$ cat config.mk
export PLATFORM = asap7
export DESIGN_NAME = banner_scroll_ctrl
export DESIGN_NICKNAME = d
export VERILOG_FILES = /design/src/rtl/banner_scroll_ctrl.sv
export SDC_FILE = /design/constraint.sdc
export NUM_CORES = 1
export LEC_CHECK = 0
export BUFFER_PORTS_ARGS = -buffer_cell BUFx2_ASAP7_75t_R
export CAP_MARGIN = 10
export CORE_MARGIN = 0.5
export CORE_UTILIZATION = 50
export CORNER = WC
export DETAILED_ROUTE_END_ITERATION = 8
export PLACE_DENSITY_LB_ADDON = 0.08
export RECOVER_POWER = 50
export SLEW_MARGIN = 20
export SYNTH_ARGS = -nofsm -noshare
export SYNTH_HDL_FRONTEND = slang
export SYNTH_SLANG_ARGS = --single-unit
$ cat constraint.sdc
# times in ps, capacitances in fF
create_clock -name clk -period 610 [get_ports clk]
set_clock_uncertainty 10 [all_clocks]
set_input_delay 91.5 -clock clk [delete_from_list [all_inputs] [get_ports clk]]
set_output_delay 91.5 -clock clk [all_outputs]
set_load 3 [all_outputs]
$ cat src/rtl/banner_scroll_ctrl.sv
// -----------------------------------------------------------------------------
// banner_scroll_ctrl
//
// Purpose
//    Sequences a banner glyph ROM (one 57-bit pixel line per address, read
//    through a 1-cycle registered address) and streams DISP_ROWS consecutive
//    lines, starting at the current scroll offset, to an LED-matrix row driver
//    over a valid/ready handshake. A free-running divider advances the scroll
//    offset so the banner moves across the display.
//
// Ports
//    clk          in   1      system clock
//    rst_n        in   1      asynchronous reset, active low
//    enable       in   1      0: divider frozen, frame_start ignored
//    pause        in   1      1: divider frozen, frames still served
//    frame_start  in   1      one-cycle request to send one frame
//    rom_addr     out  8      ROM address (registered)
//    rom_data     in   57     ROM line, valid 2nd cycle after rom_addr changes
//    row_data     out  57     line presented to the row driver
//    row_idx      out  ROW_W  display row of row_data
//    row_valid    out  1      row_data/row_idx valid
//    row_ready    in   1      driver accepts when row_valid && row_ready
//    frame_done   out  1      one-cycle pulse after the last row is accepted
//    busy         out  1      high in every state except IDLE
//    scroll_pos   out  8      current scroll offset
//
// Configuration
//    BANNER_BOUNCE_EN  when defined, the offset ping-pongs between 0 and
//                      BANNER_LEN-DISP_ROWS instead of wrapping modulo
//                      BANNER_LEN. Default build: modulo wrap.
// -----------------------------------------------------------------------------
module banner_scroll_ctrl #(
   parameter int unsigned BANNER_LEN = 129,
   parameter int unsigned DISP_ROWS  = 16,
   parameter int unsigned SCROLL_DIV = 2500000,
   parameter int unsigned ROW_W      = 4
) (
   input  logic             clk,
   input  logic             rst_n,
   input  logic             enable,
   input  logic             pause,
   input  logic             frame_start,
   output logic [7:0]       rom_addr,
   input  logic [56:0]      rom_data,
   output logic [56:0]      row_data,
   output logic [ROW_W-1:0] row_idx,
   output logic             row_valid,
   input  logic             row_ready,
   output logic             frame_done,
   output logic             busy,
   output logic [7:0]       scroll_pos
);

   localparam int unsigned    DIV_W    = (SCROLL_DIV > 1) ? $clog2(SCROLL_DIV) : 1;
   localparam logic [DIV_W-1:0] DIV_LAST = DIV_W'(SCROLL_DIV - 1);
   localparam logic [7:0]     POS_LAST = 8'(BANNER_LEN - 1);
   localparam logic [8:0]     LEN_9    = 9'(BANNER_LEN);
   localparam logic [ROW_W-1:0] ROW_LAST = ROW_W'(DISP_ROWS - 1);
`ifdef BANNER_BOUNCE_EN
   localparam logic [7:0]     POS_TOP  = 8'(BANNER_LEN - DISP_ROWS);
`endif

   typedef enum logic [2:0] {
      S_IDLE,
      S_ADDR,
      S_WAIT,
      S_FETCH,
      S_HOLD
   } state_t;

`ifdef BANNER_BOUNCE_EN
   typedef enum logic {
      DIR_FWD,
      DIR_REV
   } dir_t;
`endif

   // ---------------------------------------------------------------------------
   // State
   // ---------------------------------------------------------------------------
   state_t           state_q,      state_d;
   logic [7:0]       base_q,       base_d;
   logic [ROW_W-1:0] row_q,        row_d;
   logic [7:0]       rom_addr_q,   rom_addr_d;
   logic [56:0]      row_data_q,   row_data_d;
   logic [ROW_W-1:0] row_idx_q,    row_idx_d;
   logic             row_valid_q,  row_valid_d;
   logic             frame_done_q, frame_done_d;
   logic [DIV_W-1:0] div_q,        div_d;
   logic [7:0]       pos_q,        pos_d;
`ifdef BANNER_BOUNCE_EN
   dir_t             dir_q,        dir_d;
`endif

   logic             div_run;
   logic             step;
   logic [8:0]       addr_sum;
   logic [7:0]       addr_next;

   // ---------------------------------------------------------------------------
   // Scroll divider and offset
   // ---------------------------------------------------------------------------
   assign div_run = enable && !pause;
   assign step    = div_run && (div_q == DIV_LAST);

   // NOTE: every signal assigned in an always_comb gets a default first, so no
   // path leaves it unassigned and no latch is inferred.
   always_comb begin
      div_d = div_q;
      pos_d = pos_q;
`ifdef BANNER_BOUNCE_EN
      dir_d = dir_q;
`endif
      if (div_run) begin
         div_d = step ? '0 : div_q + 1'b1;
      end
      if (step) begin
`ifdef BANNER_BOUNCE_EN
         // Turn around at either end so base+row always stays inside the ROM.
         if (dir_q == DIR_FWD) begin
            if (pos_q == POS_TOP) begin
               dir_d = DIR_REV;
               pos_d = pos_q - 8'd1;
            end else begin
               pos_d = pos_q + 8'd1;
            end
         end else begin
            if (pos_q == 8'd0) begin
               dir_d = DIR_FWD;
               pos_d = 8'd1;
            end else begin
               pos_d = pos_q - 8'd1;
            end
         end
`else
         pos_d = (pos_q == POS_LAST) ? 8'd0 : pos_q + 8'd1;
`endif
      end
   end

   // ---------------------------------------------------------------------------
   // ROM address: (base + row) mod BANNER_LEN, 9 bits wide so the carry of
   // base+row is kept; a single conditional subtract suffices because both
   // operands are already below BANNER_LEN.
   // ---------------------------------------------------------------------------
   always_comb begin
      addr_sum  = {1'b0, base_q} + 9'(row_q);
      addr_next = addr_sum[7:0];
      if (addr_sum >= LEN_9) begin
         addr_next = 8'(addr_sum - LEN_9);
      end
   end

   // ---------------------------------------------------------------------------
   // Frame sequencer: ADDR drives the ROM, WAIT covers its registered address,
   // FETCH captures the line, HOLD waits for the driver.
   // ---------------------------------------------------------------------------
   always_comb begin
      state_d      = state_q;
      base_d       = base_q;
      row_d        = row_q;
      rom_addr_d   = rom_addr_q;
      row_data_d   = row_data_q;
      row_idx_d    = row_idx_q;
      row_valid_d  = row_valid_q;
      frame_done_d = 1'b0;

      unique case (state_q)
         S_IDLE: begin
            // base is latched once per frame; later scroll steps cannot tear it.
            if (frame_start && enable) begin
               base_d  = pos_q;
               row_d   = '0;
               state_d = S_ADDR;
            end
         end
         S_ADDR: begin
            rom_addr_d = addr_next;
            state_d    = S_WAIT;
         end
         S_WAIT: begin
            state_d = S_FETCH;
         end
         S_FETCH: begin
            row_data_d  = rom_data;
            row_idx_d   = row_q;
            row_valid_d = 1'b1;
            state_d     = S_HOLD;
         end
         S_HOLD: begin
            if (row_ready) begin
               row_valid_d = 1'b0;
               if (row_q == ROW_LAST) begin
                  frame_done_d = 1'b1;
                  state_d      = S_IDLE;
               end else begin
                  row_d   = row_q + 1'b1;
                  state_d = S_ADDR;
               end
            end
         end
         default: begin
            state_d = S_IDLE;
         end
      endcase
   end

   // ---------------------------------------------------------------------------
   // Registers
   // ---------------------------------------------------------------------------
   // NOTE: sequential state uses non-blocking assignments so every register
   // samples the pre-edge values, independent of statement order.
   always_ff @(posedge clk or negedge rst_n) begin
      if (!rst_n) begin
         state_q      <= S_IDLE;
         base_q       <= 8'd0;
         row_q        <= '0;
         rom_addr_q   <= 8'd0;
         // NOTE: the wide data register is reset as well because row_data is
         // a visible output that must read 0 while in reset.
         row_data_q   <= '0;
         row_idx_q    <= '0;
         row_valid_q  <= 1'b0;
         frame_done_q <= 1'b0;
         div_q        <= '0;
         pos_q        <= 8'd0;
`ifdef BANNER_BOUNCE_EN
         dir_q        <= DIR_FWD;
`endif
      end else begin
         state_q      <= state_d;
         base_q       <= base_d;
         row_q        <= row_d;
         rom_addr_q   <= rom_addr_d;
         row_data_q   <= row_data_d;
         row_idx_q    <= row_idx_d;
         row_valid_q  <= row_valid_d;
         frame_done_q <= frame_done_d;
         div_q        <= div_d;
         pos_q        <= pos_d;
`ifdef BANNER_BOUNCE_EN
         dir_q        <= dir_d;
`endif
      end
   end

   // ---------------------------------------------------------------------------
   // Outputs
   // ---------------------------------------------------------------------------
   assign rom_addr   = rom_addr_q;
   assign row_data   = row_data_q;
   assign row_idx    = row_idx_q;
   assign row_valid  = row_valid_q;
   assign frame_done = frame_done_q;
   assign busy       = (state_q != S_IDLE);
   assign scroll_pos = pos_q;

endmodule

==> metrics.cfg, run 1 <==
[synthesis]
yosys_warnings = 1
async_flop_share_pct = 100
synth_compound_area_share_pct = 13.7
ys_types = 36
synthSimpleGateAreaFrac_pct = 19.9
postSynthAreaPerCell_um2 = 0.148
synth_top_area_share_pct = 52.2
synth_area_leader_cell = DFFASRHQNx1
yosysMostFrequentCell = DFFASRHQNx1
synth_xor_area_share_pct = 6.30
ys_seq_area_share_pct = 52.2
netlist_area_um2 = 84.3
synth_comb_area_leader = simple AND/OR/NAND/NOR gates
synthTopCellsByArea = DFFASRHQNx1 52%, AND2x2 8.3%, AO21x1 6.6%
dominantRegCellSynth = DFFASRHQNx1
synth_commonest_cells = 116 x DFFASRHQNx1, 93 x INVx1, 80 x AND2x2
ys_ff_latch = 116
syn_inst = 571
synth_fa_ha_area_share_pct = 0.554

[worst_setup_path]
cpMostUsedCell = OR5x1
worstPathMaxFanout = 5
arrival_ps = 643
crit_type = register to register
cp_top_family = simple AND/OR/NAND/NOR gates
path_cells = OR3x1 > OR5x1 > OR5x1 > OR5x1 > XOR2x2 > AND2x2
crit_path_end_kind = register
cpPeakStageDelay_ps = 109
start_kind = register
crit_required_ps = 688
path_buf_inv = 0
cpMaxStageDelayCell = DFFASRHQNx1

[sta]
finalSetupViolCount = 0
hold_viol_final = 0
slew_violations = 0
timing.fmax_mhz = 1770
tns_ps = 0
maxSlewHeadroom_pct = 6.30
tightest_slew_ps = 300
finalCritPeriodShare_pct = 92.7
rsz0062_at_grt = false
finalCriticalPeriod_ps = 565

[power]
ir_drop_v = 0.00220
intPower_mw = 0.604
p_switching_mw = 0.330
p_comb_share_pct = 44.6
swShare_pct = 35.3
clockPowerShare_pct = 21.7
leakagePower_nw = 1070
power_density_nw_per_um2 = 8760
p_seq_share_pct = 33.7

[die]
rows = 47
pin_count = 143
dieArea_um2 = 196
die_h_um = 14.0
dieWidth_um = 14.0
start_util_pct = 51.5
core_um2 = 164

[clocking]
numCtsBuffers = 17
cts_tree = done
clockRootBuffer = BUFx4
cts_max_level = 4
cts_buffer_depth = 2
clkTransAtPathRegs_ps = 20
clk_latency_ps = 122
postCtsResizedCells = 0
cts_sinks = 116

[cells_and_area]
syn2layout_area_growth_pct = 26.6
drive_above_1_share_pct = 39.7
antenna_cells = 0
nNetsFinal = 898
nFillCells = 890
final_util_pct = 65.1

[run]
max_cap_viol_count = 0

[drt]
ant_nets = 0
drtIter0Drc = 165
drcViolationCount = 0
m3WireLength_um = 775
via_per_inst = 6.27
drt-m2-wl_um = 556
wl_m4_um = 132
vias = 5896
drtPass1Iterations = 4
wl_per_cell_um = 1.64
routed_wl_mm = 1.55

[global_routing]
grt_pass1_wl_mm = 2.56
grt_pass1_vias = 5712
overflow = 0
grt_usage_pct = 10.2
grt_max_degree = 73

[hold_path]
hp-class = input pin to register

[placement]
gp_congestion = 0.561
io_buffers = 142
dp_hpwl_mm = 1.13

[status]
outcome = completed

==> cells by family after synthesis <==
group | after synthesis
buf+inv | 120
compound gates | 114
simple gates | 184
xor+xnor | 33
other cells | 1
flops | 116
fa+ha+maj | 3
==> registers in the layout, summed over array words and instances, names as in the netlist <==
signal      count
row_idx         4
scroll_pos      8
row_q           4
frame_done      1
row_data       57
state_q         3
div_q          22
row_valid       1
base_q          8
rom_addr        8
==> final cells by class <==
type / instances / area, um2 / area share, %
multi-input cells: 334 / 34.1 / 31.9
tie cells: 116 / 5.07 / 4.76
clock inverters: 5 / 0.394 / 0.369
flip-flops and latches: 116 / 44.0 / 41.2
repair buffers: 156 / 11.5 / 10.7
inverters: 93 / 4.07 / 3.81
clock buffers: 26 / 4.91 / 4.61
well taps: 94 / 2.74 / 2.57
==> worst paths after layout <==
path                                       endpoint               startpoint  slack, ps  cells after the start
max                           div_q[17]$_DFFE_PN0P_     div_q[1]$_DFFE_PN0P_         45                      6
min                            div_q[0]$_DFFE_PN0P_                    pause         10                      3
max reg2reg                   div_q[17]$_DFFE_PN0P_     div_q[1]$_DFFE_PN0P_         45                      6
min reg2reg                 rom_addr[3]$_DFFE_PN0P_  rom_addr[3]$_DFFE_PN0P_         75                      1
max in group asynchronous  row_data[52]$_DFFE_PN0P_                    rst_n        255                      5
min in group asynchronous   rom_addr[3]$_DFFE_PN0P_                    rst_n         31                      3
==> layer usage <==
metal  GRT usage [%]  share of wire (%)
M6                 0                  0
M3              20.4                 50
M5              3.79                5.3
M7                 0                  0
M4              3.62                8.5
M2              22.4                 36
==> cell usage in the layout, fill, tap and decap left out, types with 6 or more instances in the layout <==
cell type	n
OR4x1	10
OAI21x1	14
INVx1	93
DFFASRHQNx1	116
AND2x2	80
AO21x1	64
BUFx10	22
AND4x1	6
NOR2x1	10
XOR2x2	16
BUFx2	156
NAND2x1	26
OA21x2	17
TIEHIx1	116
AND3x1	19
XNOR2x2	16
AOI21x1	7
OR3x1	16
==> stage by stage <==
| stage | instance area [um2] | hold WS (ps) | worst slack [ps] | power, mW | instances |
|---|---|---|---|---|---|
| after floorplan | 89.3 | 53.3 | 1.63 | 0.650 | 686 |
| after global placement | 101 | 74.2 | 59.9 | 0.730 | 904 |
| after detailed placement | 101 | 75.8 | 52.5 | 0.735 | 904 |
| after CTS | 107 | 5.53 | 47.1 | 0.939 | 937 |
| after global routing | 107 | 3.28 | 37.4 | 0.970 | 940 |
| final | 107 | 10.5 | 44.8 | 0.935 | 940 |
==> worst min-delay path, cell delays in order <==
cell and delay [ps]:
BUFx2 28, OAI21x1 15, AND2x2 29
==> power groups by stage <==
stage / Combinational (mW) / Clock, mW / Sequential (mW)
finish: 0.417 / 0.203 / 0.315
global route: 0.438 / 0.212 / 0.320
CTS: 0.418 / 0.205 / 0.316
detailed placement: 0.416 / 0 / 0.319
global placement: 0.412 / 0 / 0.318
floorplan: 0.345 / 0 / 0.305
==> repair_timing <==
item	CTS	global route
hold buffers	2	1
setup buffers	0	0
hold endpoints to repair	4	23
(Power assumes the default switching activity.)
==> inputs of run 2 (changes only) <==
Settings changed: CORE_UTILIZATION 50 to 57, CTS_BUF_LIST set to BUFx2_ASAP7_75t_R.
Clock period 610 ps to 550 ps, I/O delays scaled along.
==> metrics.cfg, run 2 (synthesis results as in run 1) <==
[status]
outcome = complete, but fails checks
violations = slew limit

[sta]
maxSlewHeadroom_pct = -62.3
finalCriticalPeriod_ps = 539
timing.fmax_mhz = 1860
hold_viol_final = 0
rsz0062_at_grt = false
setup_ws_ps = 11.4
whs_ps = 14.9
slew_violations = 74
finalSetupViolCount = 0
finalCritPeriodShare_pct = 97.9
tightest_slew_ps = 519

[cells_and_area]
fin_area_um2 = 109
largest_reg_flops = 57
nFillCells = 742
nNetsFinal = 972
antenna_cells = 0
syn2layout_area_growth_pct = 28.9
drive_above_1_share_pct = 44.7
final_util_pct = 75.6
layout.cells.non_filler = 1006
layout_commonest_cell = BUFx2
final_cell_mix = 247 x BUFx2, 116 x DFFASRHQNx1, 116 x TIEHIx1

[worst_setup_path]
cp-endpoint = rom_addr[0]$_DFFE_PN0P_
arrival_ps = 649
r2r-start = row_q[1]$_DFFE_PN0P_
crit_required_ps = 661
timing.rr.end = rom_addr[0]$_DFFE_PN0P_
crit_type = register to register
r2r_slack_ps = 11
start_kind = register
crit_start = row_q[1]$_DFFE_PN0P_
reg2reg_depth = 8
crit_path_end_kind = register
worstPathMaxFanout = 8

[power]
ir_drop_v = 0.00225
power_density_nw_per_um2 = 8480
leakagePower_nw = 1070

[placement]
postPlaceCellArea_um2 = 102
dp_hpwl_mm = 1.12
place_ws_ps = 8.24
gp_congestion = 0.609
placedCellCount = 910
io_buffers = 142

[drt]
drtIter0Drc = 76
wl_per_cell_um = 1.58
drcViolationCount = 0
via_per_inst = 6.20
vias = 6242
ant_nets = 0
routed_wl_mm = 1.59
drtPass1Iterations = 3

[global_routing]
grt_usage_pct = 11.6
grt_max_degree = 74
overflow = 0
grt_pass1_vias = 6071
grt_pass1_wl_mm = 2.66

[clocking]
cts_max_level = 4
clockRootBuffer = BUFx2
numCtsBuffers = 17
cts_buffer_depth = 2
clkTransAtPathRegs_ps = 45
clk_latency_ps = 121
cts_sinks = 116
cts_tree = done

[die]
dieArea_um2 = 173
pin_count = 143
start_util_pct = 58.7
dieWidth_um = 13.2
rows = 44
die_h_um = 13.2
core_um2 = 144

[hold_path]
worstHoldPathCells = 4
hp-class = input pin to register

[run]
max_cap_viol_count = 0

[run 2: cell types whose count changed in the layout (fill, tap and decap cells not counted), moves of 2 or more]
cell    previous run  this run
BUFx10            22         0
BUFx2            156       247
BUFx3              1         4
INVx2              0         7
INVx3              3         1
[run 2: worst min path at each step]
stage               slack (ps)                 endpoint                    start
finish                      15     frame_done$_DFF_PN0_                row_ready
global route                 3     div_q[0]$_DFFE_PN0P_                    pause
CTS                        0.2     div_q[8]$_DFFE_PN0P_                    rst_n
detailed placement          75  rom_addr[3]$_DFFE_PN0P_  rom_addr[3]$_DFFE_PN0P_
global placement            75  rom_addr[3]$_DFFE_PN0P_  rom_addr[3]$_DFFE_PN0P_
floorplan                   44    base_q[0]$_DFFE_PN0P_                    rst_n
[run 2: metal layers]
layer	wire (um)	up-vias	part of all wire [%]	GRT usage (%)
M1	-	2387	-	-
M2	530	3379	33	23.9
M3	859	367	54	25.2
M4	130	109	8.2	3.69
M5	67	0	4.2	3.88
M6	0	0	0	0
M7	0	-	0	0
[run 2: final cells by class]
class,instances,area (um2),share of cell area (%)
sequential,116,44.0,40.5
inverter,93,4.08,3.76
clock inverter,8,0.510,0.470
clock buffer,21,1.53,1.41
tie,116,5.07,4.67
timing repair buffer,230,16.8,15.5
tap,88,2.57,2.36
multi-input combinational,334,34.1,31.4
[run 2: through the flow]
stage | power [mW] | TNS (ps)
floorplan | 0.722 | -96.5
global placement | 0.810 | 0
detailed placement | 0.818 | 0
CTS | 0.921 | 0
global route | 0.957 | 0
finish | 0.922 | 0
[run 2: critical path: stages (launching register included)]
cell	delay, ps
DFFASRHQNx1	109
BUFx2	56
OA211x2	63
OR3x1	58
XOR2x2	70
AND4x2	69
BUFx2	37
OAI21x1	12
OA211x2	53
[run 2: where the power goes]
part | switching, mW | total, mW | leakage, nW | internal (mW)
Combinational | 0.246 | 0.477 | 765 | 0.230
Clock | 0.0668 | 0.0999 | 26.5 | 0.0331
Sequential | 0.0458 | 0.345 | 280 | 0.299
[run 2: what timing repair did]
item	CTS	global route
setup buffers	0	5
setup endpoints to repair	0	6
resized for setup	0	2
hold buffers	61	1
hold endpoints to repair	136	1
